--- src/rtl/iir_bus_scheduler_pkg.sv ---
// ----------------------------------------------------------------------------
// iir_bus_scheduler_pkg
// Shared definitions for the IIR register-bus scheduler:
//   - sched_state_e : scheduler FSM states
//   - REG_*         : IIR block register map, including the commit register
//                     and the base of the coefficient region (addr[15]=1)
//   - COEF_STRIDE   : byte stride between consecutive coefficient words
// ----------------------------------------------------------------------------
package iir_bus_scheduler_pkg;

    typedef enum logic [1:0] {
        ST_IDLE    = 2'd0,
        ST_HOST_RD = 2'd1,
        ST_LOAD    = 2'd2,
        ST_COMMIT  = 2'd3
    } sched_state_e;

    // IIR register map
    localparam logic [15:0] REG_LOOP            = 16'h0100;
    localparam logic [15:0] REG_SHORTCUT        = 16'h0104;
    localparam logic [15:0] REG_OVERFLOW        = 16'h0108;
    localparam logic [15:0] REG_SET_FILTER      = 16'h0120;
    localparam logic [15:0] REG_IIRBITS         = 16'h0200;
    localparam logic [15:0] REG_IIRSHIFT        = 16'h0204;
    localparam logic [15:0] REG_IIRSTAGES       = 16'h0208;
    localparam logic [15:0] REG_FILTERSTAGES    = 16'h0220;
    localparam logic [15:0] REG_FILTERSHIFTBITS = 16'h0224;
    localparam logic [15:0] REG_FILTERMINBW     = 16'h0228;
    localparam logic [15:0] REG_COEF_BASE       = 16'h8000;

    localparam int COEF_STRIDE = 4;

endpackage

--- src/rtl/iir_bus_scheduler_coef_fifo.sv ---
// ----------------------------------------------------------------------------
// iir_coef_fifo
// Synchronous show-ahead FIFO (DEPTH x DW) buffering coefficient words for
// the load engine. data_o always presents the oldest word while not empty.
//   clk, nreset : clock, asynchronous active-low reset (empties the FIFO)
//   push_i      : write data_i; ignored when full unless a pop happens too
//   data_i      : word to store
//   pop_i       : consume the oldest word; ignored when empty
//   data_o      : oldest word
//   full_o      : DEPTH words stored
//   empty_o     : no words stored
// ----------------------------------------------------------------------------
module iir_coef_fifo #(
    parameter int DEPTH = 8,
    parameter int DW    = 32
) (
    input  logic          clk,
    input  logic          nreset,
    input  logic          push_i,
    input  logic [DW-1:0] data_i,
    input  logic          pop_i,
    output logic [DW-1:0] data_o,
    output logic          full_o,
    output logic          empty_o
);

    localparam int PW = $clog2(DEPTH);
    localparam int CW = $clog2(DEPTH + 1);

    logic [DW-1:0] mem_q [DEPTH];
    logic [PW-1:0] wptr_q, rptr_q;
    logic [CW-1:0] cnt_q;
    logic          do_push, do_pop;

    assign full_o  = (cnt_q == CW'(DEPTH));
    assign empty_o = (cnt_q == '0);
    assign data_o  = mem_q[rptr_q];

    // A push into a full FIFO is still taken when the same cycle pops,
    // so occupancy stays at DEPTH.
    assign do_pop  = pop_i && !empty_o;
    assign do_push = push_i && (!full_o || do_pop);

    // Storage is not reset; the pointers define which entries are valid.
    always_ff @(posedge clk) begin
        if (do_push) begin
            mem_q[wptr_q] <= data_i;
        end
    end

    // DEPTH is a power of two, so the pointers wrap naturally.
    always_ff @(posedge clk or negedge nreset) begin
        if (!nreset) begin
            wptr_q <= '0;
            rptr_q <= '0;
            cnt_q  <= '0;
        end else begin
            if (do_push) begin
                wptr_q <= wptr_q + PW'(1);
            end
            if (do_pop) begin
                rptr_q <= rptr_q + PW'(1);
            end
            case ({do_push, do_pop})
                2'b10:   cnt_q <= cnt_q + CW'(1);
                2'b01:   cnt_q <= cnt_q - CW'(1);
                default: cnt_q <= cnt_q;
            endcase
        end
    end

endmodule

--- src/rtl/iir_bus_scheduler.sv ---
// ----------------------------------------------------------------------------
// iir_bus_scheduler
// Owns the IIR block register bus and shares it between the host control
// port and the coefficient-load engine. The engine streams buffered words
// to COEF_BASE + 4*index and finishes with a write of 1 to SET_FILTER.
//
// Host handshake: the host raises host_req with host_write/host_addr/
// host_wdata and keeps them stable while host_wait=1. A write completes in
// the cycle it is seen with host_wait=0. A read completes in the cycle
// host_rvalid pulses (host_wait=0 there); a request still held in that
// cycle belongs to the finished read and is not restarted.
//
// Ports:
//   clk, nreset                 clock, asynchronous active-low reset
//   host_req/host_write/host_addr/host_wdata  host request
//   host_wait, host_rvalid, host_rdata        host response
//   load_push, load_data, load_full           coefficient FIFO fill port
//   load_start, load_count                    start a load of load_count words
//   load_busy, load_done                      load status
//   iir_addr/iir_wen/iir_ren/iir_wdata/iir_rdata  IIR register bus
// ----------------------------------------------------------------------------
module iir_bus_scheduler
    import iir_bus_scheduler_pkg::*;
#(
    parameter int              AW         = 16,
    parameter int              DW         = 32,
    parameter int              DEPTH      = 8,
    parameter int              RD_LAT     = 2,
    parameter logic [AW-1:0]   COEF_BASE  = AW'(REG_COEF_BASE),
    parameter logic [AW-1:0]   SET_FILTER = AW'(REG_SET_FILTER)
) (
    input  logic                         clk,
    input  logic                         nreset,
    input  logic                         host_req,
    input  logic                         host_write,
    input  logic [AW-1:0]                host_addr,
    input  logic [DW-1:0]                host_wdata,
    output logic                         host_wait,
    output logic                         host_rvalid,
    output logic [DW-1:0]                host_rdata,
    input  logic                         load_push,
    input  logic [DW-1:0]                load_data,
    output logic                         load_full,
    input  logic                         load_start,
    input  logic [$clog2(DEPTH+1)-1:0]   load_count,
    output logic                         load_busy,
    output logic                         load_done,
    output logic [AW-1:0]                iir_addr,
    output logic                         iir_wen,
    output logic                         iir_ren,
    output logic [DW-1:0]                iir_wdata,
    input  logic [DW-1:0]                iir_rdata
);

    localparam int CW = $clog2(DEPTH + 1);
    localparam int RW = $clog2(RD_LAT + 1);

    sched_state_e  state_q;
    logic [RW-1:0] rd_cnt_q;
    logic          pend_q;
    logic [CW-1:0] cnt_q;
    logic [CW-1:0] idx_q;
    logic          host_rvalid_q;
    logic [DW-1:0] host_rdata_q;
    logic          load_done_q;

    logic          host_new;
    logic          fifo_pop;
    logic          fifo_empty;
    logic [DW-1:0] fifo_data;

    iir_coef_fifo #(
        .DEPTH (DEPTH),
        .DW    (DW)
    ) u_fifo (
        .clk     (clk),
        .nreset  (nreset),
        .push_i  (load_push),
        .data_i  (load_data),
        .pop_i   (fifo_pop),
        .data_o  (fifo_data),
        .full_o  (load_full),
        .empty_o (fifo_empty)
    );

    // During the rvalid cycle the host is still holding the finished read.
    assign host_new  = host_req && !host_rvalid_q;
    assign fifo_pop  = (state_q == ST_LOAD) && !fifo_empty;
    assign load_busy = pend_q || (state_q == ST_LOAD) || (state_q == ST_COMMIT);

    assign host_rvalid = host_rvalid_q;
    assign host_rdata  = host_rdata_q;
    assign load_done   = load_done_q;

    // Bus drive: exactly one requester owns the bus per state, so wen and
    // ren can never be high together.
    always_comb begin
        iir_wen   = 1'b0;
        iir_ren   = 1'b0;
        iir_addr  = '0;
        iir_wdata = '0;
        host_wait = 1'b0;
        case (state_q)
            ST_IDLE: begin
                if (host_new) begin
                    if (host_write) begin
                        iir_wen   = 1'b1;
                        iir_addr  = host_addr;
                        iir_wdata = host_wdata;
                    end else begin
                        host_wait = 1'b1;
                    end
                end
            end
            ST_HOST_RD: begin
                iir_ren   = 1'b1;
                iir_addr  = host_addr;
                host_wait = 1'b1;
            end
            ST_LOAD: begin
                host_wait = host_req;
                if (fifo_pop) begin
                    iir_wen   = 1'b1;
                    iir_addr  = COEF_BASE + (AW'(idx_q) << 2);
                    iir_wdata = fifo_data;
                end
            end
            ST_COMMIT: begin
                host_wait = host_req;
                iir_wen   = 1'b1;
                iir_addr  = SET_FILTER;
                iir_wdata = DW'(1);
            end
            default: ;
        endcase
    end

    always_ff @(posedge clk or negedge nreset) begin
        if (!nreset) begin
            state_q       <= ST_IDLE;
            rd_cnt_q      <= '0;
            pend_q        <= 1'b0;
            cnt_q         <= '0;
            idx_q         <= '0;
            host_rvalid_q <= 1'b0;
            host_rdata_q  <= '0;
            load_done_q   <= 1'b0;
        end else begin
            host_rvalid_q <= 1'b0;
            load_done_q   <= 1'b0;

            // A start while busy is dropped; pend_q is never cleared in the
            // same cycle a new start is accepted because pend_q implies busy.
            if (load_start && !load_busy) begin
                pend_q <= 1'b1;
                cnt_q  <= load_count;
            end

            case (state_q)
                ST_IDLE: begin
                    if (host_new) begin
                        if (!host_write) begin
                            rd_cnt_q <= '0;
                            state_q  <= ST_HOST_RD;
                        end
                    end else if (pend_q) begin
                        pend_q  <= 1'b0;
                        idx_q   <= '0;
                        state_q <= (cnt_q == '0) ? ST_COMMIT : ST_LOAD;
                    end
                end
                ST_HOST_RD: begin
                    if (rd_cnt_q == RW'(RD_LAT - 1)) begin
                        host_rdata_q  <= iir_rdata;
                        host_rvalid_q <= 1'b1;
                        state_q       <= ST_IDLE;
                    end else begin
                        rd_cnt_q <= rd_cnt_q + RW'(1);
                    end
                end
                ST_LOAD: begin
                    if (fifo_pop) begin
                        idx_q <= idx_q + CW'(1);
                        if (idx_q + CW'(1) == cnt_q) begin
                            state_q <= ST_COMMIT;
                        end
                    end
                end
                ST_COMMIT: begin
                    load_done_q <= 1'b1;
                    state_q     <= ST_IDLE;
                end
                default: state_q <= ST_IDLE;
            endcase
        end
    end

endmodule

--- config.mk ---
export PLATFORM = asap7
export DESIGN_NAME = iir_bus_scheduler
export DESIGN_NICKNAME = d
export VERILOG_FILES = /design/src/rtl/iir_bus_scheduler_pkg.sv /design/src/rtl/iir_bus_scheduler_coef_fifo.sv /design/src/rtl/iir_bus_scheduler.sv
export SDC_FILE = /design/constraint.sdc
export NUM_CORES = 1
export LEC_CHECK = 0
export ABC_CLOCK_PERIOD_IN_PS = 420
export BUFFER_PORTS_ARGS = -buffer_cell BUFx2_ASAP7_75t_R
export CAP_MARGIN = 25
export CELL_PAD_IN_SITES_DETAIL_PLACEMENT = 2
export CELL_PAD_IN_SITES_GLOBAL_PLACEMENT = 2
export CORE_MARGIN = 1.2
export CORE_UTILIZATION = 30
export CORNER = BC
export CTS_CLUSTER_DIAMETER = 8
export DETAILED_ROUTE_END_ITERATION = 10
export PLACE_DENSITY = 0.74
export SLEW_MARGIN = 10
export SYNTH_ARGS = -nofsm -noshare
export SYNTH_HDL_FRONTEND = slang
export SYNTH_SLANG_ARGS = --single-unit
--- constraint.sdc ---
# times in ps, capacitances in fF
create_clock -name clk -period 420 [get_ports clk]
set_input_delay 84 -clock clk [delete_from_list [all_inputs] [get_ports clk]]
set_output_delay 84 -clock clk [all_outputs]
set_load 1 [all_outputs]
==> results of run 1 <==
-- cells by family after synthesis --
group	count (synthesis)	share of synthesized area (%)
AOI/OAI and AO/OA	491	23.6
xor gates and xnor gates	9	0.655
adders and majority gates	1	0.0926
buffers and inverters	313	9.75
DFF	313	43.7
other	1	0.0199
and+or+nand+nor	552	22.2
-- Yosys cell counts (all sizes together) --
master,count
OAI21,6
AO211,1
AO21,207
DFFHQN,256
BUF,127
INV,186
DFFASRHQN,57
FA,1
OA211,128
AOI21,3
AND4,5
AOI211,1
OR2,5
OR5,4
AO32,35
NOR2,201
OA21,106
NAND2,236
TIEHI,1
AND3,7
AO22,3
OR3,71
OR4,3
AOI22,1
AND5,6
XOR2,3
NAND3,1
XNOR2,6
AND2,13
-- final cells by class --
type                    instances  share of cell area (%)
flip-flops and latches        313                    38.1
tie cells                      57                   0.987
well taps                     248                    2.86
repair buffers                241                    7.47
clock inverters                23                    2.63
multi-input cells            1053                    41.0
clock buffers                  31                    3.77
inverters                     186                    3.23
-- stage by stage --
step           setup WS, ps  instance area, µm²  std cells  util (%)
2_1_floorplan           149                 223       1736         -
3_3_place_gp           93.2                 236       2098      32.7
3_5_place_dp           92.8                 236       2098      32.7
4_1_cts                12.6                 253       2152      34.9
5_1_grt                2.90                 253       2152      34.9
6_report              -5.57                 253       2152      34.9
-- registers in the layout (all words and copies together) (netlist names) --
| register | cells |
|---|---|
| u_fifo.mem_q | 256 |
| host_rdata | 32 |
| cnt_q | 4 |
| idx_q | 4 |
| u_fifo.cnt_q | 4 |
| u_fifo.rptr_q | 3 |
| u_fifo.wptr_q | 3 |
| rd_cnt_q | 2 |
| state_q | 2 |
| host_rvalid | 1 |
| load_done | 1 |
| pend_q | 1 |
-- metal layers --
metal | routed length, µm | share of wire, % | vias up
M7 | 0 | 0 | -
M6 | 0 | 0 | 0
M5 | 196 | 3.5 | 2
M4 | 372 | 6.6 | 154
M3 | 2650 | 47 | 570
M2 | 2410 | 43 | 8757
M1 | - | - | 5909
-- power by group --
group          internal [mW]  switching (mW)  total (mW)
Combinational           1.78            1.42        3.20
Sequential              2.14           0.480        2.62
Clock                  0.718           0.592        1.31
Total                   4.64            2.49        7.13
-- how the worst max path moves through the flow --
| stage | start | end | cells past startpoint |
|---|---|---|---|
| final | u_fifo.rptr_q[0] | iir_wdata[10] | 7 |
| after global routing | state_q[1] | iir_wdata[29] | 6 |
| after CTS | u_fifo.rptr_q[1] | iir_wdata[17] | 6 |
| after detailed placement | host_write | iir_wdata[29] | 5 |
| after global placement | host_write | iir_wdata[29] | 5 |
| after floorplan | host_write | iir_addr[0] | 4 |
-- worst register-to-register path, stage delays in order, from the launching register on --
cell         delay [ps]
DFFASRHQNx1          39
BUFx3                24
INVx1                23
AO211x2              40
AND5x2               74
BUFx3                53
NOR2x1               19
AO21x2               19
-- what timing repair did --
item                                    CTS  global route
endpoints found under the setup margin    0            11
gates resized for setup                   0             1
endpoints found under the hold margin     0             0
==> results.tsv, run 1 <==
metric	value	unit
area of the mapped netlist	220	µm²
HP Start	iir_rdata[28]	
Register Area	96.3	µm²
P per Cell Area	28200	nW/µm²
CP max stage delay	49	ps
MaxCap Viol Count	0	
Clock Path Buffers	3	
Syn Inst Count	1680	
largest net degree at the start of global routing	70	
H-tree depth	1	
Hold Crit Class	input pin to flip-flop	
total global-route track usage	7.58	%
initial drt markers	263	
DRC violations left	0	
fillcell total	4097	
failing checks	setup timing	
Die Wd	29.5	µm
vias in the first global route	15300	
M3 GRT Util	15.4	%
CP required	336	ps
Hold Path End	host_rdata[28]	
drt first pass iters	4	
RSZ-0062 raised after global routing	false	
post-route ant nets	0	
distinct cell type count after synthesis	36	
Leak Pwr	145	nW
CP endpoint kind	primary output	
sequential share of the synthesized area	43.7	%
most common cell after layout, fill and taps aside	DFFHQNx1	
WHS	18.0	ps
area of the multi-input gates	103	µm²
ant diodes	0	
hpwl dp	3750	µm
R2R Path End	u_fifo.mem_q[6][3]	
R2R depth	7	
syn avg cell area	0.131	µm²
Crit-path slowest cell	DFFASRHQNx1	
Worst-Skew Late Latency	76	ps
global route overflow	0	
CTS tree	done	
Worst Slack Setup Final	-5.57	ps
Max Clk Rate	2.35	GHz
IO Pins	209	
CTS clk-pin slew, worst paths	13	ps
Vias per Instance	7.15	
GR M2 Demand/Resource	18.0	%
row cnt	99	
crit-path max FO	69	
port bufs	208	
post-synth top area share	33.9	%
WP buf/inv	3	
reg2reg start	state_q[1]	
Design Power	7.13	mW
Setup-failing EPs final	4	
total die area	870	µm²
first-pass GRT wire length	8480	µm
Fin Setup TNS	-9.01	ps
final worst-path cycle share	101	%
Arr. time, crit path	342	ps
Clock Sinks	313	
Clock Skews	7.71	ps
M4 Use GR	1.80	%
CP dominant cell by count	BUFx6f	
Ys Warns	1	
R2R setup slack	123	ps
Num CTS Buffers	29	
DRT Wirelength	5630	µm
Routability Congestion	0.538	
Hold Vio Cnt, Final	0	
Nets	2004	
status	finished with violations	
hold path cells	2	
fin. max-slew vios	0	
Root Buffer	BUFx8	
actual slew at the worst max-slew pin	203	ps
critical path class	flip-flop to primary output	
Synth Register Bits	313	
relative slew slack	36.6	%
Tmin final	426	ps
Top Usage Layer GRT	M2	
layout cell share with drive strength beyond 1	37.2	%
critical path cell sequence	BUFx6f -> BUFx6f -> NAND2x1 -> OA211x2 -> OR3x1 -> AO32x1 -> BUFx2	
IR drop worst, VDD	0.00785	V
synth top area cells	DFFHQNx1 34%, DFFASRHQNx1 9.8%, NAND2x1 9.4%, NOR2x1 7.9%, OA211x2 6.8%	
Die Y	29.5	µm
critical path's top delay family	buffers and inverters	
synth-to-layout area growth	14.7	%
post-synth top area cell	DFFHQNx1	
Core Region	723	µm²
vias	15400	
DR WL/cell	2.62	µm
Worst Setup Start Kind	flip-flop	
Setup Buffers After CTS	0	
commonest cells after routing, fill and taps aside	256 x DFFHQNx1, 236 x NAND2x1, 208 x BUFx2, 200 x NOR2x1, 184 x INVx1	
# hold bufs at CTS	0	
Starting Density	30.5	%
(Power assumes the default switching activity.)
==> inputs of run 2 (changes only) <==
--- a/config.mk
+++ b/config.mk
@@ -6,7 +6,7 @@
 export NUM_CORES = 1
 export LEC_CHECK = 0
 export ABC_CLOCK_PERIOD_IN_PS = 420
-export BUFFER_PORTS_ARGS = -buffer_cell BUFx2_ASAP7_75t_R
+export BUFFER_PORTS_ARGS = -buffer_cell BUFx4_ASAP7_75t_R
 export CAP_MARGIN = 25
 export CELL_PAD_IN_SITES_DETAIL_PLACEMENT = 2
 export CELL_PAD_IN_SITES_GLOBAL_PLACEMENT = 2
==> results.tsv, run 2 (same netlist as run 1, synthesis figures left out) <==
metric	value	unit
CP required	336	ps
global route overflow	0	
hpwl dp	3650	µm
Die Y	29.5	µm
Worst-Skew Late Latency	75	ps
CTS tree	done	
critical path cell sequence	BUFx3 -> INVx1 -> AND2x2 -> OA21x2 -> AO32x1 -> BUFx4	
R2R Path End	u_fifo.mem_q[7][7]	
Hold Crit Class	input pin to flip-flop	
Routability Congestion	0.534	
WL M2	2300	µm
placed cells	2094	
commonest cells after routing, fill and taps aside	256 x DFFHQNx1, 236 x NAND2x1, 208 x BUFx4, 200 x NOR2x1, 184 x INVx1	
layout cell share with drive strength beyond 1	37.2	%
initial drt markers	296	
Worst Setup Start Kind	flip-flop	
M3 routed WL	2670	µm
RSZ-0062 raised after global routing	false	
synth-to-layout area growth	17.4	%
Max Clk Rate	2.46	GHz
Reg with most FFs	u_fifo.mem_q	
total global-route track usage	7.49	%
status	finished clean	
vias in the first global route	15100	
Setup-failing EPs final	0	
first-pass GRT wire length	8400	µm
final instance area	259	µm²
max reg flops	256	
largest net degree at the start of global routing	67	
final core occ	35.8	%
Leak Pwr	153	nW
vias	15300	
critical path class	flip-flop to primary output	
Worst Slack Setup Final	13.0	ps
Tmin final	407	ps
Die Wd	29.5	µm
most common cell after layout, fill and taps aside	DFFHQNx1	
DRT Wirelength	5560	µm
Core Region	723	µm²
total die area	870	µm²
Num CTS Buffers	30	
Layout Cells excl Fill	2153	
actual slew at the worst max-slew pin	148	ps
DR WL/cell	2.58	µm
WHS	25.8	ps
drt first pass iters	4	
Nets	2004	
Fin Setup TNS	0	ps
IR drop worst, VDD	0.00809	V
IO Pins	209	
HP Start	iir_rdata[4]	
Clock Skews	6.91	ps
post-route ant nets	0	
Design Power	7.33	mW
relative slew slack	53.9	%
CTS clk-pin slew, worst paths	11	ps
Placed Instance Area	242	µm²
hold path cells	2	
CP endpoint kind	primary output	
Arr. time, crit path	323	ps
port bufs	208	
Root Buffer	BUFx8	
P per Cell Area	28400	nW/µm²
MaxCap Viol Count	0	
Starting Density	30.5	%
R2R depth	7	
Hold Path End	host_rdata[4]	
Vias per Instance	7.09	
Clock Sinks	313	
row cnt	99	
H-tree depth	1	
Crit-path slowest cell	OA21x2	
reg2reg start	state_q[1]	
crit-path max FO	41	
Hold Vio Cnt, Final	0	
pre-CTS setup slack	93.6	ps
R2R setup slack	119	ps
fin. max-slew vios	0	
Clock Path Buffers	3	
M4 Wirelength	416	µm
CP max stage delay	64	ps
ant diodes	0	
final worst-path cycle share	96.9	%
DRC violations left	0	
## run 2: worst max-delay path, delay by kind of cell, from the launching register on
family | cells | cell delay, ps
simple gates | 1 | 23
buf+inv | 3 | 67
compound gates | 2 | 99
flops | 1 | 38
## run 2: where the power goes
| part | switching [mW] | internal, mW | total [mW] |
|---|---|---|---|
| clock | 0.578 | 0.810 | 1.39 |
| sequential | 0.479 | 2.14 | 2.61 |
| combinational | 1.40 | 1.93 | 3.33 |
| total | 2.46 | 4.87 | 7.33 |
## run 2: layout make-up
class / count / area [µm²]
tap: 248 / 7.23
fill: 4004 / 464
clock buffer: 35 / 11.1
sequential: 313 / 96.3
timing repair buffer: 240 / 25.2
tie: 57 / 2.49
multi-input combinational: 1053 / 103
clock inverter: 21 / 4.78
inverter: 186 / 8.16
## run 2: timing repair
action	CTS	global route
endpoints found under the setup margin	0	4
resized for setup	0	1
setup buffers	0	3
hold buffers	0	0
hold endpoints to repair	0	0
## run 2: how the worst max path moves through the flow
stage                      from       endpoint  slack [ps]  depth (start not counted)
2_1_floorplan        host_write    iir_addr[0]         149                          4
3_3_place_gp         host_write    iir_addr[5]          95                          7
3_5_place_dp   u_fifo.rptr_q[1]  iir_wdata[16]          94                          6
4_1_cts        u_fifo.rptr_q[1]  iir_wdata[16]          10                          6
5_1_grt              state_q[1]  iir_wdata[21]         0.6                          6
6_report             state_q[1]  iir_wdata[25]          13                          6
## run 2: routing by layer
metal	GRT usage, %	part of all wire, %
M2	17.2	41
M3	15.6	48
M4	2.17	7.5
M5	1.51	3.2
M6	0	0
M7	0	0
==> inputs of run 3 (changes only) <==
--- a/config.mk
+++ b/config.mk
@@ -10,13 +10,15 @@
 export CAP_MARGIN = 25
 export CELL_PAD_IN_SITES_DETAIL_PLACEMENT = 2
 export CELL_PAD_IN_SITES_GLOBAL_PLACEMENT = 2
-export CORE_MARGIN = 1.2
+export CORE_MARGIN = 1
 export CORE_UTILIZATION = 30
 export CORNER = BC
 export CTS_CLUSTER_DIAMETER = 8
 export DETAILED_ROUTE_END_ITERATION = 10
 export PLACE_DENSITY = 0.74
+export RECOVER_POWER = 100
 export SLEW_MARGIN = 10
 export SYNTH_ARGS = -nofsm -noshare
 export SYNTH_HDL_FRONTEND = slang
 export SYNTH_SLANG_ARGS = --single-unit
+export TNS_END_PERCENT = 20
==> results.tsv, run 3 (same netlist as run 1, synthesis figures left out) <==
metric	value	unit
status	finished clean	
relative slew slack	30.1	%
synth-to-layout area growth	15.9	%
total die area	847	µm²
vias	15200	
vias in the first global route	15200	
Fin Setup TNS	0	ps
Max Clk Rate	2.52	GHz
CP endpoint kind	primary output	
actual slew at the worst max-slew pin	224	ps
Hold Crit Class	input pin to flip-flop	
Setup Buffers After CTS	0	
Tmin final	397	ps
M4 Wirelength	330	µm
Routability Congestion	0.531	
critical path class	flip-flop to primary output	
port bufs	208	
total global-route track usage	7.92	%
Clock Skews	6.07	ps
CTS tree	done	
Vias per Instance	7.06	
H-tree depth	2	
fin. max-slew vios	0	
Root Buffer	BUFx8	
Die Y	29.1	µm
final worst-path cycle share	94.4	%
pre-CTS setup slack	91.1	ps
Clock Sinks	313	
global route overflow	0	
WP buf/inv	3	
post-CTS sizing	0	
Hold Vio Cnt, Final	0	
critical path's top delay family	buffers and inverters	
largest net degree at the start of global routing	92	
Setup-failing EPs final	0	
DRC violations left	0	
Crit-path slowest cell	DFFASRHQNx1	
# hold bufs at CTS	0	
Clock Path Buffers	3	
RSZ-0062 raised after global routing	false	
WL M2	2400	µm
Num CTS Buffers	34	
crit-path max FO	26	
max layer used	M5	
most common cell after layout, fill and taps aside	DFFHQNx1	
Leak Pwr	151	nW
layout cell share with drive strength beyond 1	36.6	%
Nets	2004	
WHS	34.4	ps
P per Cell Area	28700	nW/µm²
initial drt markers	246	
Worst Slack Setup Final	23.4	ps
Core Region	730	µm²
Worst-Skew Late Latency	68	ps
drt first pass iters	4	
first-pass GRT wire length	8650	µm
DR WL/cell	2.60	µm
DRT Wirelength	5610	µm
IR drop worst, VDD	0.00703	V
M3 routed WL	2680	µm
ant diodes	0	
max reg flops	256	
row cnt	100	
Starting Density	30.2	%
Worst Setup Start Kind	flip-flop	
Arr. time, crit path	313	ps
hpwl dp	3620	µm
commonest cells after routing, fill and taps aside	256 x DFFHQNx1, 236 x NAND2x1, 207 x BUFx4, 200 x NOR2x1, 186 x INVx1	
IO Pins	209	
Reg with most FFs	u_fifo.mem_q	
CP max stage delay	43	ps
MaxCap Viol Count	0	
Die Wd	29.1	µm
critical path cell sequence	INVx1 -> BUFx3 -> OA211x2 -> OR3x1 -> AO32x1 -> BUFx4	
CTS clk-pin slew, worst paths	11	ps
post-route ant nets	0	
CP required	336	ps
==> run 3: cell types whose count changed in the layout (fill, tap and decap cells not counted), moves of 3 or more <==
cell | previous run | this run
BUFx2 | 0 | 19
BUFx6f | 20 | 3
AND5x1 | 1 | 6
AND5x2 | 5 | 0
BUFx3 | 12 | 7
INVx3 | 1 | 6
BUFx8 | 3 | 7
INVx6 | 6 | 2
BUFx12 | 1 | 4
CKINVDCx6p67 | 3 | 0
OR5x1 | 1 | 4
OR5x2 | 3 | 0
==> run 3: metal layers <==
layer	track usage, %	up-vias
M1	-	5910
M6	0	0
M5	1.95	0
M7	0	-
M2	18.8	8584
M4	2.03	175
M3	15.9	562
==> run 3: final timing paths <==
| kind | depth (start not counted) | start | slack, ps | end |
|---|---|---|---|---|
| worst max-delay path | 6 | u_fifo.rptr_q[1] | 23 | iir_wdata[0] |
| worst min-delay path | 2 | iir_rdata[16] | 34 | host_rdata[16] |
| worst min register to register | 1 | u_fifo.mem_q[1][0] | 35 | u_fifo.mem_q[1][0] |
| worst max register to register | 7 | state_q[0] | 39 | host_rdata[4] |
| min in group asynchronous | 1 | nreset | 56 | host_rdata[29] |
| max in group asynchronous | 1 | nreset | 317 | idx_q[2] |
==> run 3: power breakdown <==
group / switching [mW] / internal (mW)
sequential: 0.472 / 2.14
clock: 0.537 / 0.880
combinational: 1.41 / 1.90
==> run 3: worst reg2reg max path, stage by stage, from the launching register on <==
cell and delay (ps):
DFFASRHQNx1 69, INVx1 43, NAND2x1 19, INVx1 17
AND3x1 89, BUFx2 83, NOR2x1 33, AO21x1 19
==> run 3: through the flow <==
| step | area [µm²] | utilization (%) | std cells | total power [mW] |
|---|---|---|---|---|
| 2_1_floorplan | 223 | - | 1736 | 5.33 |
| 3_3_place_gp | 242 | 33.2 | 2096 | 5.93 |
| 3_5_place_dp | 242 | 33.2 | 2096 | 5.98 |
| 4_1_cts | 257 | 35.2 | 2156 | 7.41 |
| 5_1_grt | 255 | 35.0 | 2156 | 7.62 |
| 6_report | 255 | 35.0 | 2156 | 7.34 |
==> run 3: cell type report <==
type,count,area [µm²]
fill,4071,475
clock inverter,16,2.36
inverter,186,8.14
multi-input combinational,1053,103
timing repair buffer,236,23.6
tap,251,7.32
tie,57,2.49
clock buffer,44,12.7
sequential,313,96.3
